<file path="src/rtl/xaddr_decoder_nslv_if.sv">
// Bus bundle between the core data port, the address decoder and its N_SLV slaves.
// The slave modport is the decoder's view; the master modport is the surrounding core/slave side.
interface xaddr_decoder_nslv_if #(
  parameter int ADDR_W = 16,
  parameter int DATA_W = 32,
  parameter int N_SLV  = 4
);
  logic [ADDR_W-1:0]       addr;
  logic                    sel;
  logic                    ready;
  logic                    err;
  logic [DATA_W-1:0]       data_to_rd;
  logic [N_SLV-1:0]        slv_sel;
  logic [N_SLV-1:0]        slv_ready;
  logic [N_SLV*DATA_W-1:0] slv_data_to_rd;

  modport master (
    output addr, sel, slv_ready, slv_data_to_rd,
    input  ready, err, data_to_rd, slv_sel
  );

  modport slave (
    input  addr, sel, slv_ready, slv_data_to_rd,
    output ready, err, data_to_rd, slv_sel
  );
endinterface

</file>
<file path="src/rtl/xaddr_decoder_nslv.sv">
// Registered address decoder / read-data router for N_SLV power-of-two slave regions,
// with wait-state handshake, access timeout and sticky trap. Optional fault log: XDEC_TRAP_LOG_EN.
module xaddr_decoder_nslv #(
  parameter int                      ADDR_W      = 16,
  parameter int                      DATA_W      = 32,
  parameter int                      N_SLV       = 4,
  parameter logic [N_SLV*ADDR_W-1:0] SLV_BASE    = {16'hC000, 16'h8000, 16'h4000, 16'h0000},
  parameter logic [N_SLV*8-1:0]      SLV_AW      = {8'd8, 8'd8, 8'd10, 8'd12},
  parameter int                      TIMEOUT_CYC = 16
) (
  input  logic                clk,
  input  logic                rst,
  xaddr_decoder_nslv_if.slave bus,
  output logic                trap_sel,
  input  logic                trap_clr
`ifdef XDEC_TRAP_LOG_EN
  ,
  output logic [ADDR_W-1:0]   trap_addr,
  output logic                trap_cause
`endif
);

  localparam int IDX_W = (N_SLV > 1) ? $clog2(N_SLV) : 1;
  localparam int CNT_W = (TIMEOUT_CYC > 0) ? $clog2(TIMEOUT_CYC + 1) : 1;
  localparam bit TO_EN = (TIMEOUT_CYC != 0);
  localparam logic [CNT_W-1:0] TO_LAST = (TIMEOUT_CYC > 0) ? CNT_W'(TIMEOUT_CYC - 1) : '0;
  localparam logic [CNT_W-1:0] CNT_MAX = '1;

  typedef enum logic [1:0] {IDLE, ACCESS, RESP} state_t;

  state_t             state_reg, state_next;
  logic [IDX_W-1:0]   idx_reg, idx_next;
  logic [CNT_W-1:0]   cnt_reg, cnt_next;
  logic [N_SLV-1:0]   slv_sel_reg, slv_sel_next;
  logic               ready_reg, ready_next;
  logic               err_reg, err_next;
  logic [DATA_W-1:0]  data_reg, data_next;
  logic               trap_reg, trap_next;
  logic               trap_set;
  logic               fault_cause;

  logic [N_SLV-1:0]   hit;
  logic [IDX_W-1:0]   hit_idx;
  logic               any_hit;
  logic               cur_ready;
  logic [DATA_W-1:0]  cur_data;

  // Region match: clear the offset bits of the address and compare with the base.
  genvar gi;
  generate
    for (gi = 0; gi < N_SLV; gi++) begin : g_match
      localparam logic [ADDR_W-1:0] ONE  = ADDR_W'(1);
      localparam logic [ADDR_W-1:0] MASK = ~((ONE << SLV_AW[gi*8 +: 8]) - ONE);
      assign hit[gi] = ((bus.addr & MASK) == SLV_BASE[gi*ADDR_W +: ADDR_W]);
    end
  endgenerate

  // Scan downwards so the lowest matching index is the one left standing.
  always_comb begin
    hit_idx = '0;
    any_hit = 1'b0;
    for (int i = N_SLV - 1; i >= 0; i--) begin
      if (hit[i]) begin
        hit_idx = IDX_W'(i);
        any_hit = 1'b1;
      end
    end
  end

  assign cur_ready = bus.slv_ready[idx_reg];
  assign cur_data  = bus.slv_data_to_rd[idx_reg*DATA_W +: DATA_W];

  always_comb begin
    state_next   = state_reg;
    idx_next     = idx_reg;
    cnt_next     = cnt_reg;
    slv_sel_next = slv_sel_reg;
    ready_next   = 1'b0;
    err_next     = err_reg;
    data_next    = data_reg;
    trap_set     = 1'b0;
    fault_cause  = 1'b0;

    unique case (state_reg)
      IDLE: begin
        if (bus.sel) begin
          if (any_hit) begin
            idx_next     = hit_idx;
            cnt_next     = '0;
            slv_sel_next = N_SLV'(1) << hit_idx;
            state_next   = ACCESS;
          end else begin
            ready_next  = 1'b1;
            err_next    = 1'b1;
            data_next   = '0;
            trap_set    = 1'b1;
            fault_cause = 1'b0;
            state_next  = RESP;
          end
        end
      end

      ACCESS: begin
        if (cnt_reg != CNT_MAX) begin
          cnt_next = cnt_reg + 1'b1;
        end
        // Slave completion has priority over a timeout landing in the same cycle.
        if (cur_ready) begin
          ready_next   = 1'b1;
          err_next     = 1'b0;
          data_next    = cur_data;
          slv_sel_next = '0;
          state_next   = RESP;
        end else if (TO_EN && (cnt_reg == TO_LAST)) begin
          ready_next   = 1'b1;
          err_next     = 1'b1;
          data_next    = '0;
          slv_sel_next = '0;
          trap_set     = 1'b1;
          fault_cause  = 1'b1;
          state_next   = RESP;
        end
      end

      RESP: begin
        slv_sel_next = '0;
        state_next   = IDLE;
      end

      default: begin
        slv_sel_next = '0;
        state_next   = IDLE;
      end
    endcase

    trap_next = trap_set | (trap_reg & ~trap_clr);
  end

  always_ff @(posedge clk or posedge rst) begin
    if (rst) begin
      state_reg   <= IDLE;
      idx_reg     <= '0;
      cnt_reg     <= '0;
      slv_sel_reg <= '0;
      ready_reg   <= 1'b0;
      err_reg     <= 1'b0;
      data_reg    <= '0;
      trap_reg    <= 1'b0;
    end else begin
      state_reg   <= state_next;
      idx_reg     <= idx_next;
      cnt_reg     <= cnt_next;
      slv_sel_reg <= slv_sel_next;
      ready_reg   <= ready_next;
      err_reg     <= err_next;
      data_reg    <= data_next;
      trap_reg    <= trap_next;
    end
  end

  assign bus.ready      = ready_reg;
  assign bus.err        = err_reg;
  assign bus.data_to_rd = data_reg;
  assign bus.slv_sel    = slv_sel_reg;
  assign trap_sel       = trap_reg;

`ifdef XDEC_TRAP_LOG_EN
  logic [ADDR_W-1:0] addr_reg, addr_next;
  logic [ADDR_W-1:0] trap_addr_reg, trap_addr_next;
  logic              trap_cause_reg, trap_cause_next;
  logic              log_load;

  // The first fault is kept until software has cleared the trap flag.
  always_comb begin
    addr_next       = addr_reg;
    trap_addr_next  = trap_addr_reg;
    trap_cause_next = trap_cause_reg;
    if ((state_reg == IDLE) && bus.sel) begin
      addr_next = bus.addr;
    end
    log_load = trap_set & (~trap_reg | trap_clr);
    if (log_load) begin
      trap_addr_next  = fault_cause ? addr_reg : bus.addr;
      trap_cause_next = fault_cause;
    end
  end

  always_ff @(posedge clk or posedge rst) begin
    if (rst) begin
      addr_reg       <= '0;
      trap_addr_reg  <= '0;
      trap_cause_reg <= 1'b0;
    end else begin
      addr_reg       <= addr_next;
      trap_addr_reg  <= trap_addr_next;
      trap_cause_reg <= trap_cause_next;
    end
  end

  assign trap_addr  = trap_addr_reg;
  assign trap_cause = trap_cause_reg;
`endif

endmodule

</file>
<file path="src/flat_wrapper.sv">
// flat-port wrapper written by rule: the top's interface ports become plain ports
module xaddr_decoder_nslv_flat 
#(
  parameter int                      ADDR_W      = 16,
  parameter int                      DATA_W      = 32,
  parameter int                      N_SLV       = 4,
  parameter logic [N_SLV*ADDR_W-1:0] SLV_BASE    = {16'hC000, 16'h8000, 16'h4000, 16'h0000},
  parameter logic [N_SLV*8-1:0]      SLV_AW      = {8'd8, 8'd8, 8'd10, 8'd12},
  parameter int                      TIMEOUT_CYC = 16
)
  (clk, rst, trap_sel, trap_clr, bus_addr, bus_sel, bus_slv_ready, bus_slv_data_to_rd, bus_ready, bus_err, bus_data_to_rd, bus_slv_sel);
  xaddr_decoder_nslv_if #(.ADDR_W(ADDR_W), .DATA_W(DATA_W), .N_SLV(N_SLV)) bus_i ();
  input  logic clk;
  input  logic rst;
  output logic trap_sel;
  input  logic trap_clr;
  input wire logic [$bits(bus_i.addr)-1:0] bus_addr;
  input wire logic [$bits(bus_i.sel)-1:0] bus_sel;
  input wire logic [$bits(bus_i.slv_ready)-1:0] bus_slv_ready;
  input wire logic [$bits(bus_i.slv_data_to_rd)-1:0] bus_slv_data_to_rd;
  output wire logic [$bits(bus_i.ready)-1:0] bus_ready;
  output wire logic [$bits(bus_i.err)-1:0] bus_err;
  output wire logic [$bits(bus_i.data_to_rd)-1:0] bus_data_to_rd;
  output wire logic [$bits(bus_i.slv_sel)-1:0] bus_slv_sel;
  assign bus_i.addr = bus_addr;
  assign bus_i.sel = bus_sel;
  assign bus_i.slv_ready = bus_slv_ready;
  assign bus_i.slv_data_to_rd = bus_slv_data_to_rd;
  assign bus_ready = bus_i.ready;
  assign bus_err = bus_i.err;
  assign bus_data_to_rd = bus_i.data_to_rd;
  assign bus_slv_sel = bus_i.slv_sel;
  xaddr_decoder_nslv #(.ADDR_W(ADDR_W), .DATA_W(DATA_W), .N_SLV(N_SLV), .SLV_BASE(SLV_BASE), .SLV_AW(SLV_AW), .TIMEOUT_CYC(TIMEOUT_CYC)) u_core (.clk(clk), .rst(rst), .bus(bus_i), .trap_sel(trap_sel), .trap_clr(trap_clr));
endmodule
</file>
<file path="config.mk">
export PLATFORM = ihp-sg13g2
export DESIGN_NAME = xaddr_decoder_nslv_flat
export DESIGN_NICKNAME = d
export VERILOG_FILES = /design/src/rtl/xaddr_decoder_nslv_if.sv /design/src/rtl/xaddr_decoder_nslv.sv /design/src/flat_wrapper.sv
export SDC_FILE = /design/constraint.sdc
export NUM_CORES = 1
export LEC_CHECK = 0
export ABC_AREA = 1
export BUFFER_PORTS_ARGS = -buffer_cell sg13g2_buf_2
export CAP_MARGIN = 10
export CORE_ASPECT_RATIO = 2
export CORE_MARGIN = 20
export CORE_UTILIZATION = 45
export DETAILED_ROUTE_END_ITERATION = 10
export PLACE_DENSITY = 0.83
export REMOVE_ABC_BUFFERS = 1
export SLEW_MARGIN = 20
export SYNTH_ARGS = -nofsm -noshare
export SYNTH_HDL_FRONTEND = slang
export SYNTH_SLANG_ARGS = --single-unit
</file>
<file path="constraint.sdc">
create_clock -name clk -period 1.4 [get_ports clk]
set_input_delay 0.28 -clock clk [delete_from_list [all_inputs] [get_ports clk]]
set_output_delay 0.28 -clock clk [all_outputs]
set_load 0.02 [all_outputs]
</file>
==> metrics.txt, run 1 <==
Lkg Pwr=between 300 and 400 nW; PD cells=between 400 and 500 nW/µm²; Largest register FFs=32; RR Endpoint=u_core.bus.data_to_rd[9]; Initial Util=46.97%; first-pass GRT wire length=between 20000 and 30000 µm; gpl congestion=between 0.6 and 0.7; vias in the first global route=4097; top-count cell post-synth=nand2_1; Antenna Cells=0; largest net degree at the start of global routing=9; Warnings, synthesis=1; CTS tree=done; HPWL reported at the end of detailed placement=between 15000 and 20000 µm; H-Tree Depth=3; die width=~130 µm; Post-DRT Antenna Nets=0; Peak Freq=around 0.8 GHz; R2R depth=10; Max Root-Sink Buffers=2; hold-fix buffers at CTS=0; area leader, netlist=dfrbpq_1; Synth top area share=between 30% and 40%; Slew Viols, Final=0; CP max FO=8; Final Hold Vio Count=0; initial antenna violation count=0; Synth top cells by count=164 x nand2_1, 77 x nor2_1, 66 x a21oi_1; final setup TNS=0 ps; Yosys reg bits=48; DIE AREA=approximately 27000 µm²; final clock skew=approximately 3.2 ps; crit start category=register; DRC marker count from the first detailed-route iteration=237; Placed Area=approximately 8500 µm²; vias post-DR=~4200; die height=roughly 210 µm; gr ovfl total=0; R2R Setup Slk=~150 ps; outcome=completed; Layout Nets=945; cts bufs inserted=9; crit path DAT=between 1000 and 1500 ps; PortBufs=roughly 180; Fillers=approximately 840; vias per std cell=5.311; distinct cell type count after synthesis=24; final WL=about 18000 µm; share of layout cells above drive strength 1=just over 30%; GR Util All Layers=a little under a tenth; fin crit share=89.15%; number of max-cap violations=0; CORE AREA=approximately 14000 µm²; syn_area_per_cell=around 12 µm²; tapcell count=0; Clk pin slew, worst setup/hold paths=~30 ps; cell count after synthesis=563; Mapped Area=~6700 µm²; worst hold path type=reg -> reg; critical setup path kind=reg -> reg; root buf cell=buf_8; top cells by area, synth=dfrbpq_1 35%, nand2_1 18%, a21oi_1 8.9%, nor2_1 8.3%, nor2b_2 5.3%; RSZ-0062 raised after global routing=no; ys flop type=dfrbpq_1; max-fanout violation count=0; reg2reg start=u_core.idx_reg[0]; peak supply drop=between 4 and 5 mV; area grow syn2layout=29.68%; crit path from=u_core.idx_reg[0]; Critical Path Sink Type=register; DRC Markers=0; CP required=between 1000 and 1500 ps; Final Critical Period=~1200 ps; setup violators final=0; register area share after synthesis=a little over a third; Slew @ Worst Pin=between 200 and 250 ps; Avg WL per Cell=between 20 and 25 µm; Ports=191; Slew headroom=between 90 and 100%; drt first pass iters=4; post-route cell area=about 8700 µm²; # clock sinks=48; Critical Path Sink=u_core.bus.data_to_rd[9]; # rows=44; worst skew pair latency=~180 ps
==> per-stage QoR <==
step                      power [mW]  hold slack (ps)  worst slack (ps)  std cells  util, %
after floorplan                2.733            265.7             -1189        525        -
after global placement         3.148            276.4             31.62        781    59.33
after detailed placement       3.181            280.0            -35.02        782    59.38
after CTS                      3.993            289.1             88.58        791    60.87
after global routing           4.126            291.3             12.83        791    60.91
final                          3.961            292.4             151.9        791    60.91
==> critical path, cell delays in order, from the launching register on <==
cell and delay (ps):
dfrbpq_2 240, inv_4 40, buf_2 130, buf_1 110, buf_1 130, buf_1 90, a21oi_1 60, nor2_1 50
nor2b_1 70, nor3_1 130, nor2_1 70
==> cells in the final DEF, fill, tap and decap left out, types with 2 or more instances in the layout <==
cell type	count
nand2b_1	5
inv_4	2
nand3_1	9
buf_8	12
dfrbpq_1	47
nand2_2	5
nand2_1	164
nor2b_2	28
o21ai_1	3
nor2_2	2
nor2b_1	38
inv_1	41
nor2_1	77
buf_1	60
a21oi_1	66
buf_2	194
nor3_1	32
==> routing by layer <==
metal	up-vias	GRT usage (%)	routed length (µm)
Metal1	2245	-	-
Metal2	1815	26.96	10410
Metal3	141	12.37	6966
Metal4	0	0.4360	1028
Metal5	-	0	0
==> cell type report <==
type,count,area [µm²],area share (%)
sequential,48,2353,27.04
inverter,43,244.9,2.814
multi-input combinational,434,3627,41.67
clock buffer,9,212.3,2.439
timing repair buffer,257,2266,26.04
==> logic make-up after synthesis <==
logic type	after synthesis	share of synthesized area [%]
simple gates	364	44.50
buf+inv	81	10.92
compound gates	69	9.327
flops	48	35.04
xor+xnor	1	0.2163
==> timing repair <==
item                       in CTS  in global routing
setup buffers                   0                  0
resized for setup               0                  3
setup endpoints to repair       0                  5
==> worst min-delay path by stage <==
| stage | start | endpoint | cells after the start |
|---|---|---|---|
| 2_1_floorplan | u_core.cnt_reg[2] | u_core.cnt_reg[2] | 2 |
| 3_3_place_gp | u_core.cnt_reg[2] | u_core.cnt_reg[2] | 2 |
| 3_5_place_dp | u_core.cnt_reg[2] | u_core.cnt_reg[2] | 2 |
| 4_1_cts | u_core.cnt_reg[2] | u_core.cnt_reg[2] | 2 |
| 5_1_grt | trap_clr | u_core.trap_sel | 3 |
| 6_report | u_core.bus.slv_sel[1] | u_core.bus.slv_sel[1] | 2 |
==> report_power, final <==
part	switching [mW]	total [mW]	internal, mW
Sequential	0.0747	2.20	2.12
Clock	0.332	0.804	0.472
Combinational	0.474	0.959	0.485
(Power assumes the default switching activity.)
==> run 2, diff against run 1 <==
--- a/config.mk
+++ b/config.mk
@@ -13,4 +13,6 @@
 export CORE_UTILIZATION = 45
+export CTS_BUF_LIST = sg13g2_buf_8 sg13g2_buf_16
 export DETAILED_ROUTE_END_ITERATION = 10
 export PLACE_DENSITY = 0.83
+export RECOVER_POWER = 25
 export REMOVE_ABC_BUFFERS = 1
--- a/constraint.sdc
+++ b/constraint.sdc
@@ -3,2 +3,2 @@
 set_output_delay 0.28 -clock clk [all_outputs]
-set_load 0.02 [all_outputs]
+set_load 0.1 [all_outputs]
==> run 2 against run 1 <==
Cell count unchanged; power increased by 15%; maximum frequency unchanged; combinational power increased by 61%; sequential share of layout area about the same; worst hold slack unchanged; critical endpoint unchanged; largest cell class unchanged; largest power group unchanged.
==> metrics.txt, run 2 (synthesized netlist as in run 1, its figures left out) <==
outcome=completed (unchanged); cts bufs inserted=9 (unchanged); Layout Nets=945 (unchanged); first-pass GRT wire length=27780 µm (unchanged); Hold Slack=292.4 ps (unchanged); RSZ-0062 raised after global routing=no (unchanged); # rows=44 (unchanged); final std cells w/o fill=791 (unchanged); fin crit share=89.15% (unchanged); reg2reg start=u_core.idx_reg[0] (unchanged); most frequent cells in the layout=193 x buf_2, 164 x nand2_1, 77 x nor2_1 (was 194 x buf_2, 164 x nand2_1, 77 x nor2_1); crit start category=register (unchanged); Critical Path Sink Type=register (unchanged); PD cells=521.7 nW/µm² (was 455.1 nW/µm²); Final Critical Period=1248 ps (unchanged); HPWL reported at the end of detailed placement=15850 µm (unchanged); Post-DRT Antenna Nets=0 (unchanged); CORE AREA=14290 µm² (unchanged); dpl cells=782 (unchanged); Antenna Cells=0 (unchanged); Setup WS pre-CTS=-35.02 ps (unchanged); Core Util, Final=60.89% (was 60.91%); Placed Area=8486 µm² (unchanged); hold-fix buffers at CTS=0 (unchanged); Initial Util=46.97% (unchanged); setup violators final=0 (unchanged); DIE AREA=26880 µm² (unchanged); peak supply drop=6.291 mV (was 4.917 mV); DRC Markers=0 (unchanged); gpl congestion=0.6167 (unchanged); GR Util All Layers=9.482% (unchanged); R2R Setup Slk=150 ps (about the same); Final Hold Vio Count=0 (unchanged); worst hold path stage count=2 (unchanged); PortBufs=182 (unchanged); gr ovfl total=0 (unchanged); Largest register FFs=32 (unchanged); CTS tree=done (unchanged); largest net degree at the start of global routing=9 (unchanged); PostCTS Resize Cnt=0 (unchanged); crit path DAT=1310 ps (about the same); CP peak stage delay=240 ps (about the same); final setup TNS=0 ps (unchanged); die height=212.7 µm (unchanged); overall power=4.540 mW (was 3.961 mW); critical setup path kind=reg -> reg (unchanged); share of layout cells above drive strength 1=30.72% (was 30.85%); RR Endpoint=u_core.bus.data_to_rd[9] (unchanged); # clock sinks=48 (unchanged); vias per std cell=5.310 (was 5.311); vias post-DR=4200 (was 4201); post-route cell area=8702 µm² (was 8704 µm²); slowest CP cell=dfrbpq_2 (unchanged); Ports=191 (unchanged); DRC marker count from the first detailed-route iteration=237 (unchanged); drt first pass iters=4 (unchanged); number of max-cap violations=0 (unchanged); CP max FO=8 (unchanged); initial antenna violation count=0 (unchanged); Max Root-Sink Buffers=2 (unchanged); R2R depth=10 (unchanged); Slew Viols, Final=0 (unchanged); worst hold endpoint=u_core.bus.slv_sel[1] (unchanged); commonest non-fill, non-tap cell in the layout=buf_2 (unchanged); area grow syn2layout=29.66% (was 29.68%); final clock skew=3.208 ps (was 3.201 ps); Clk pin slew, worst setup/hold paths=30 ps (about the same); HP Start=u_core.bus.slv_sel[1] (unchanged); Setup Fix Bufs, Post-CTS=0 (unchanged); Cell Chain, Critical Path=inv_4 > buf_2 > buf_1 > buf_1 > buf_1 > a21oi_1 > nor2_1 > nor2b_1 > nor3_1 > nor2_1 (unchanged); Peak Freq=0.8012 GHz (unchanged); final WL=18410 µm (about the same); worst skew pair latency=180 ps (about the same); Slew headroom=90.04% (unchanged); Avg WL per Cell=23.28 µm (was 23.27 µm); Lkg Pwr=393.3 nW (was 393.4 nW); max-fanout violation count=0 (unchanged); post-route worst setup slack=151.9 ps (unchanged); root buf cell=buf_8 (unchanged); vias in the first global route=4097 (unchanged); Slew @ Worst Pin=249.7 ps (unchanged); die width=126.4 µm (unchanged); worst hold path type=reg -> reg (unchanged); tapcell count=0 (unchanged); most frequent cell on the critical path=buf_1 (unchanged); CP required=1460 ps (about the same); H-Tree Depth=3 (unchanged)
## run 2: cell count changes in the layout (fill, tap and decap cells not counted)
cell / change
buf_2: -1
buf_1: +1
## run 2: worst max path at each step
stage                            from                        end  slack [ps]
global placement         bus_addr[10]  u_core.bus.data_to_rd[26]          30
global route        u_core.idx_reg[0]   u_core.bus.data_to_rd[9]          10
floorplan           u_core.idx_reg[0]           u_core.bus.ready       -1190
detailed placement       bus_addr[10]  u_core.bus.data_to_rd[25]         -40
CTS                 u_core.idx_reg[0]   u_core.bus.data_to_rd[9]          90
finish              u_core.idx_reg[0]   u_core.bus.data_to_rd[9]         150
## run 2: critical path: cells and delay by family (launching register included)
| kind | cells | cell delay, ps |
|---|---|---|
| AOI/OAI and AO/OA | 1 | 60 |
| DFF | 1 | 240 |
| buffers and inverters | 5 | 500 |
| and+or+nand+nor | 4 | 320 |
## run 2: final cells by class
type,count,area (µm²)
multi-input combinational,434,3627
clock buffer,9,212.3
fill,844,5588
inverter,43,244.9
timing repair buffer,257,2264
sequential,48,2353
## run 2: report_power, final
group	internal, mW	switching, mW
logic	0.489	1.05
clock network	0.472	0.332
registers	2.12	0.0747
total	3.08	1.45
## run 2: layer usage
metal,up-vias,track usage (%),wire [µm]
Metal1,2245,-,-
Metal2,1814,26.96,10420
Metal3,141,12.37,6968
Metal4,0,0.4360,1028
Metal5,-,0,0
==> run 3, diff against run 2 <==
- BUFFER_PORTS_ARGS: -buffer_cell sg13g2_buf_2 -> -buffer_cell sg13g2_buf_1
==> run 3 against run 2 <==
Count of clock-buffer cells in the layout did not move; setup slack got worse by 36 ps; cell count decreased by 0.51%; clock power decreased by 1%; sequential share of layout area increased by 1.0 points; utilization decreased by 2.3 points; critical path depth increased by 1; critical path type unchanged; worst hold slack worse by 6.8 ps; first-iteration DRC count decreased by 1.7%; sequential power about the same; maximum frequency down 2.8%.
==> metrics.txt, run 3 (synthesized netlist as in run 1, its figures left out) <==
outcome=completed (unchanged); vias per std cell=5.239 (was 5.310); Peak Freq=0.7786 GHz (was 0.8012 GHz); gr ovfl total=0 (unchanged); max-fanout violation count=0 (unchanged); slowest CP cell=dfrbpq_2 (unchanged); crit start category=register (unchanged); root buf cell=buf_8 (unchanged); vias in the first global route=4011 (was 4097); fin crit share=91.74% (was 89.15%); commonest non-fill, non-tap cell in the layout=buf_1 (was buf_2); critical setup path kind=reg -> reg (unchanged); PortBufs=182 (unchanged); PD cells=532.2 nW/µm² (was 521.7 nW/µm²); clock group share of total power=17.9% (was 17.7%); CP peak stage delay=250 ps (was 240 ps); CTS tree=done (unchanged); Avg WL per Cell=22.61 µm (was 23.28 µm); CP top delay family=simple AND/OR/NAND/NOR gates (was buffers and inverters); worst hold path type=reg -> reg (unchanged); die width=126.4 µm (unchanged); initial antenna violation count=0 (unchanged); Final Hold Vio Count=0 (unchanged); Post-DRT Antenna Nets=0 (unchanged); Sw Share=32.46% (was 32.04%); peak supply drop=4.272 mV (was 6.291 mV); Layout Nets=941 (was 945); post-route cell area=8377 µm² (was 8702 µm²); gpl congestion=0.6100 (was 0.6167); final WL=17790 µm (was 18410 µm); Gate power share=32.9% (was 33.9%); CP max FO=8 (unchanged); Slew headroom=82.07% (was 90.04%); H-Tree Depth=3 (unchanged); CP Buf/Inv Count=4 (was 5); Setup WS pre-CTS=-32.75 ps (was -35.02 ps); Max Root-Sink Buffers=2 (unchanged); Fillers=882 (was 844); area grow syn2layout=24.82% (was 29.66%); hold-fix buffers at CTS=0 (unchanged); crit path DAT=1330 ps (was 1310 ps); Initial Util=46.97% (unchanged); Switch Pwr=1.447 mW (was 1.455 mW); DRC marker count from the first detailed-route iteration=233 (was 237); RSZ-0062 raised after global routing=no (unchanged); drt first pass iters=4 (unchanged); Final Critical Period=1284 ps (was 1248 ps); Core Util, Final=58.62% (was 60.89%); share of layout cells above drive strength 1=8.386% (was 30.72%); most frequent cells in the layout=234 x buf_1, 164 x nand2_1, 77 x nor2_1 (was 193 x buf_2, 164 x nand2_1, 77 x nor2_1); Ports=191 (unchanged); # clock sinks=48 (unchanged); cts bufs inserted=9 (unchanged); setup violators final=0 (unchanged); DRC Markers=0 (unchanged); Seq pwr share=49.2% (was 48.4%); Slew Viols, Final=0 (unchanged); # rows=44 (unchanged); DIE AREA=26880 µm² (unchanged); Cell Chain, Critical Path=inv_4 > nand2_1 > nand3_1 > nand2_1 > nand3_1 > nand2_2 > buf_2 > buf_8 > buf_2 > nor3_1 > nor2_1 (was inv_4 > buf_2 > buf_1 > buf_1 > buf_1 > a21oi_1 > nor2_1 > nor2b_1 > nor3_1 > nor2_1); Placed Area=8129 µm² (was 8486 µm²); Critical Path Sink Type=register (unchanged); CORE AREA=14290 µm² (unchanged); HPWL reported at the end of detailed placement=15350 µm (was 15850 µm); final clock skew=1.738 ps (was 3.208 ps); GR Util All Layers=9.171% (was 9.482%); number of max-cap violations=0 (unchanged); Clk pin slew, worst setup/hold paths=30 ps (about the same); Largest register FFs=32 (unchanged); Lkg Pwr=396.3 nW (was 393.3 nW); post-route worst setup slack=115.6 ps (was 151.9 ps); vias post-DR=4123 (was 4200); die height=212.7 µm (unchanged); Antenna Cells=0 (unchanged); CP required=1450 ps (was 1460 ps); largest net degree at the start of global routing=9 (unchanged); worst skew pair latency=170 ps (was 180 ps); P_int=3.011 mW (was 3.085 mW); tapcell count=0 (unchanged); first-pass GRT wire length=27210 µm (was 27780 µm); Slew @ Worst Pin=449.6 ps (was 249.7 ps)
[run 3: cell types whose count changed in the layout (fill, tap and decap cells not counted)]
cell / before / now
buf_1: 61 / 234
buf_2: 193 / 13
buf_8: 12 / 13
buf_4: 0 / 2
[run 3: final timing paths]
path / start / end / slack, ps / depth (start not counted)
max in group asynchronous: rst / u_core.bus.data_to_rd[17] / 550 / 4
worst max-delay path: u_core.idx_reg[0] / u_core.bus.data_to_rd[0] / 120 / 11
worst min-delay path: u_core.bus.slv_sel[1] / u_core.bus.slv_sel[1] / 290 / 2
worst min register to register: u_core.bus.slv_sel[1] / u_core.bus.slv_sel[1] / 290 / 2
min in group asynchronous: rst / u_core.state_reg[1] / 410 / 2
worst max register to register: u_core.idx_reg[0] / u_core.bus.data_to_rd[0] / 120 / 11
[run 3: final cells by class]
cell class / count / area [µm²] / share of cell area (%)
sequential: 48 / 2353 / 28.09
multi-input combinational: 434 / 3627 / 43.30
timing repair buffer: 253 / 1940 / 23.15
clock buffer: 9 / 212.3 / 2.534
inverter: 43 / 244.9 / 2.924
[run 3: per-stage QoR]
| step | power (mW) | TNS (ps) | hold WS, ps | std cells |
|---|---|---|---|---|
| after detailed placement | 3.677 | -113.8 | 279.2 | 776 |
| after floorplan | 3.312 | -43600 | 265.7 | 525 |
| final | 4.458 | 0 | 285.7 | 787 |
| after global placement | 3.646 | 0 | 274.8 | 776 |
| after global routing | 4.631 | 0 | 301.7 | 787 |
| after CTS | 4.487 | 0 | 287.9 | 785 |
[run 3: what timing repair did]
action | 4_1_cts | 5_1_grt
pin swaps | 0 | 1
setup endpoints to repair | 14 | 24
gates resized for setup | 1 | 2
gates cloned | 0 | 0
setup buffers | 0 | 2
[run 3: routing by layer]
layer   share of wire [%]  up-vias  wire, µm  global-route usage [%]
Metal1                  -     2231         -                       -
Metal2                 58     1790     10250                   26.06
Metal3                 38      102      6770                   11.96
Metal4                4.3        0       770                  0.4534
Metal5                  0        -         0                       0
[run 3: power groups by stage]
stage	logic, mW	clock network, mW	registers [mW]
final	1.47	0.796	2.19
after global routing	1.56	0.860	2.21
after CTS	1.47	0.818	2.20
after detailed placement	1.47	0	2.21
after global placement	1.44	0	2.20
after floorplan	0.416	0	2.90
[run 3: worst min-delay path: cells and delay by family (launching register included)]
| family | cells | cell delay [ps] |
|---|---|---|
| flops | 1 | 170 |
| simple gates | 2 | 80 |
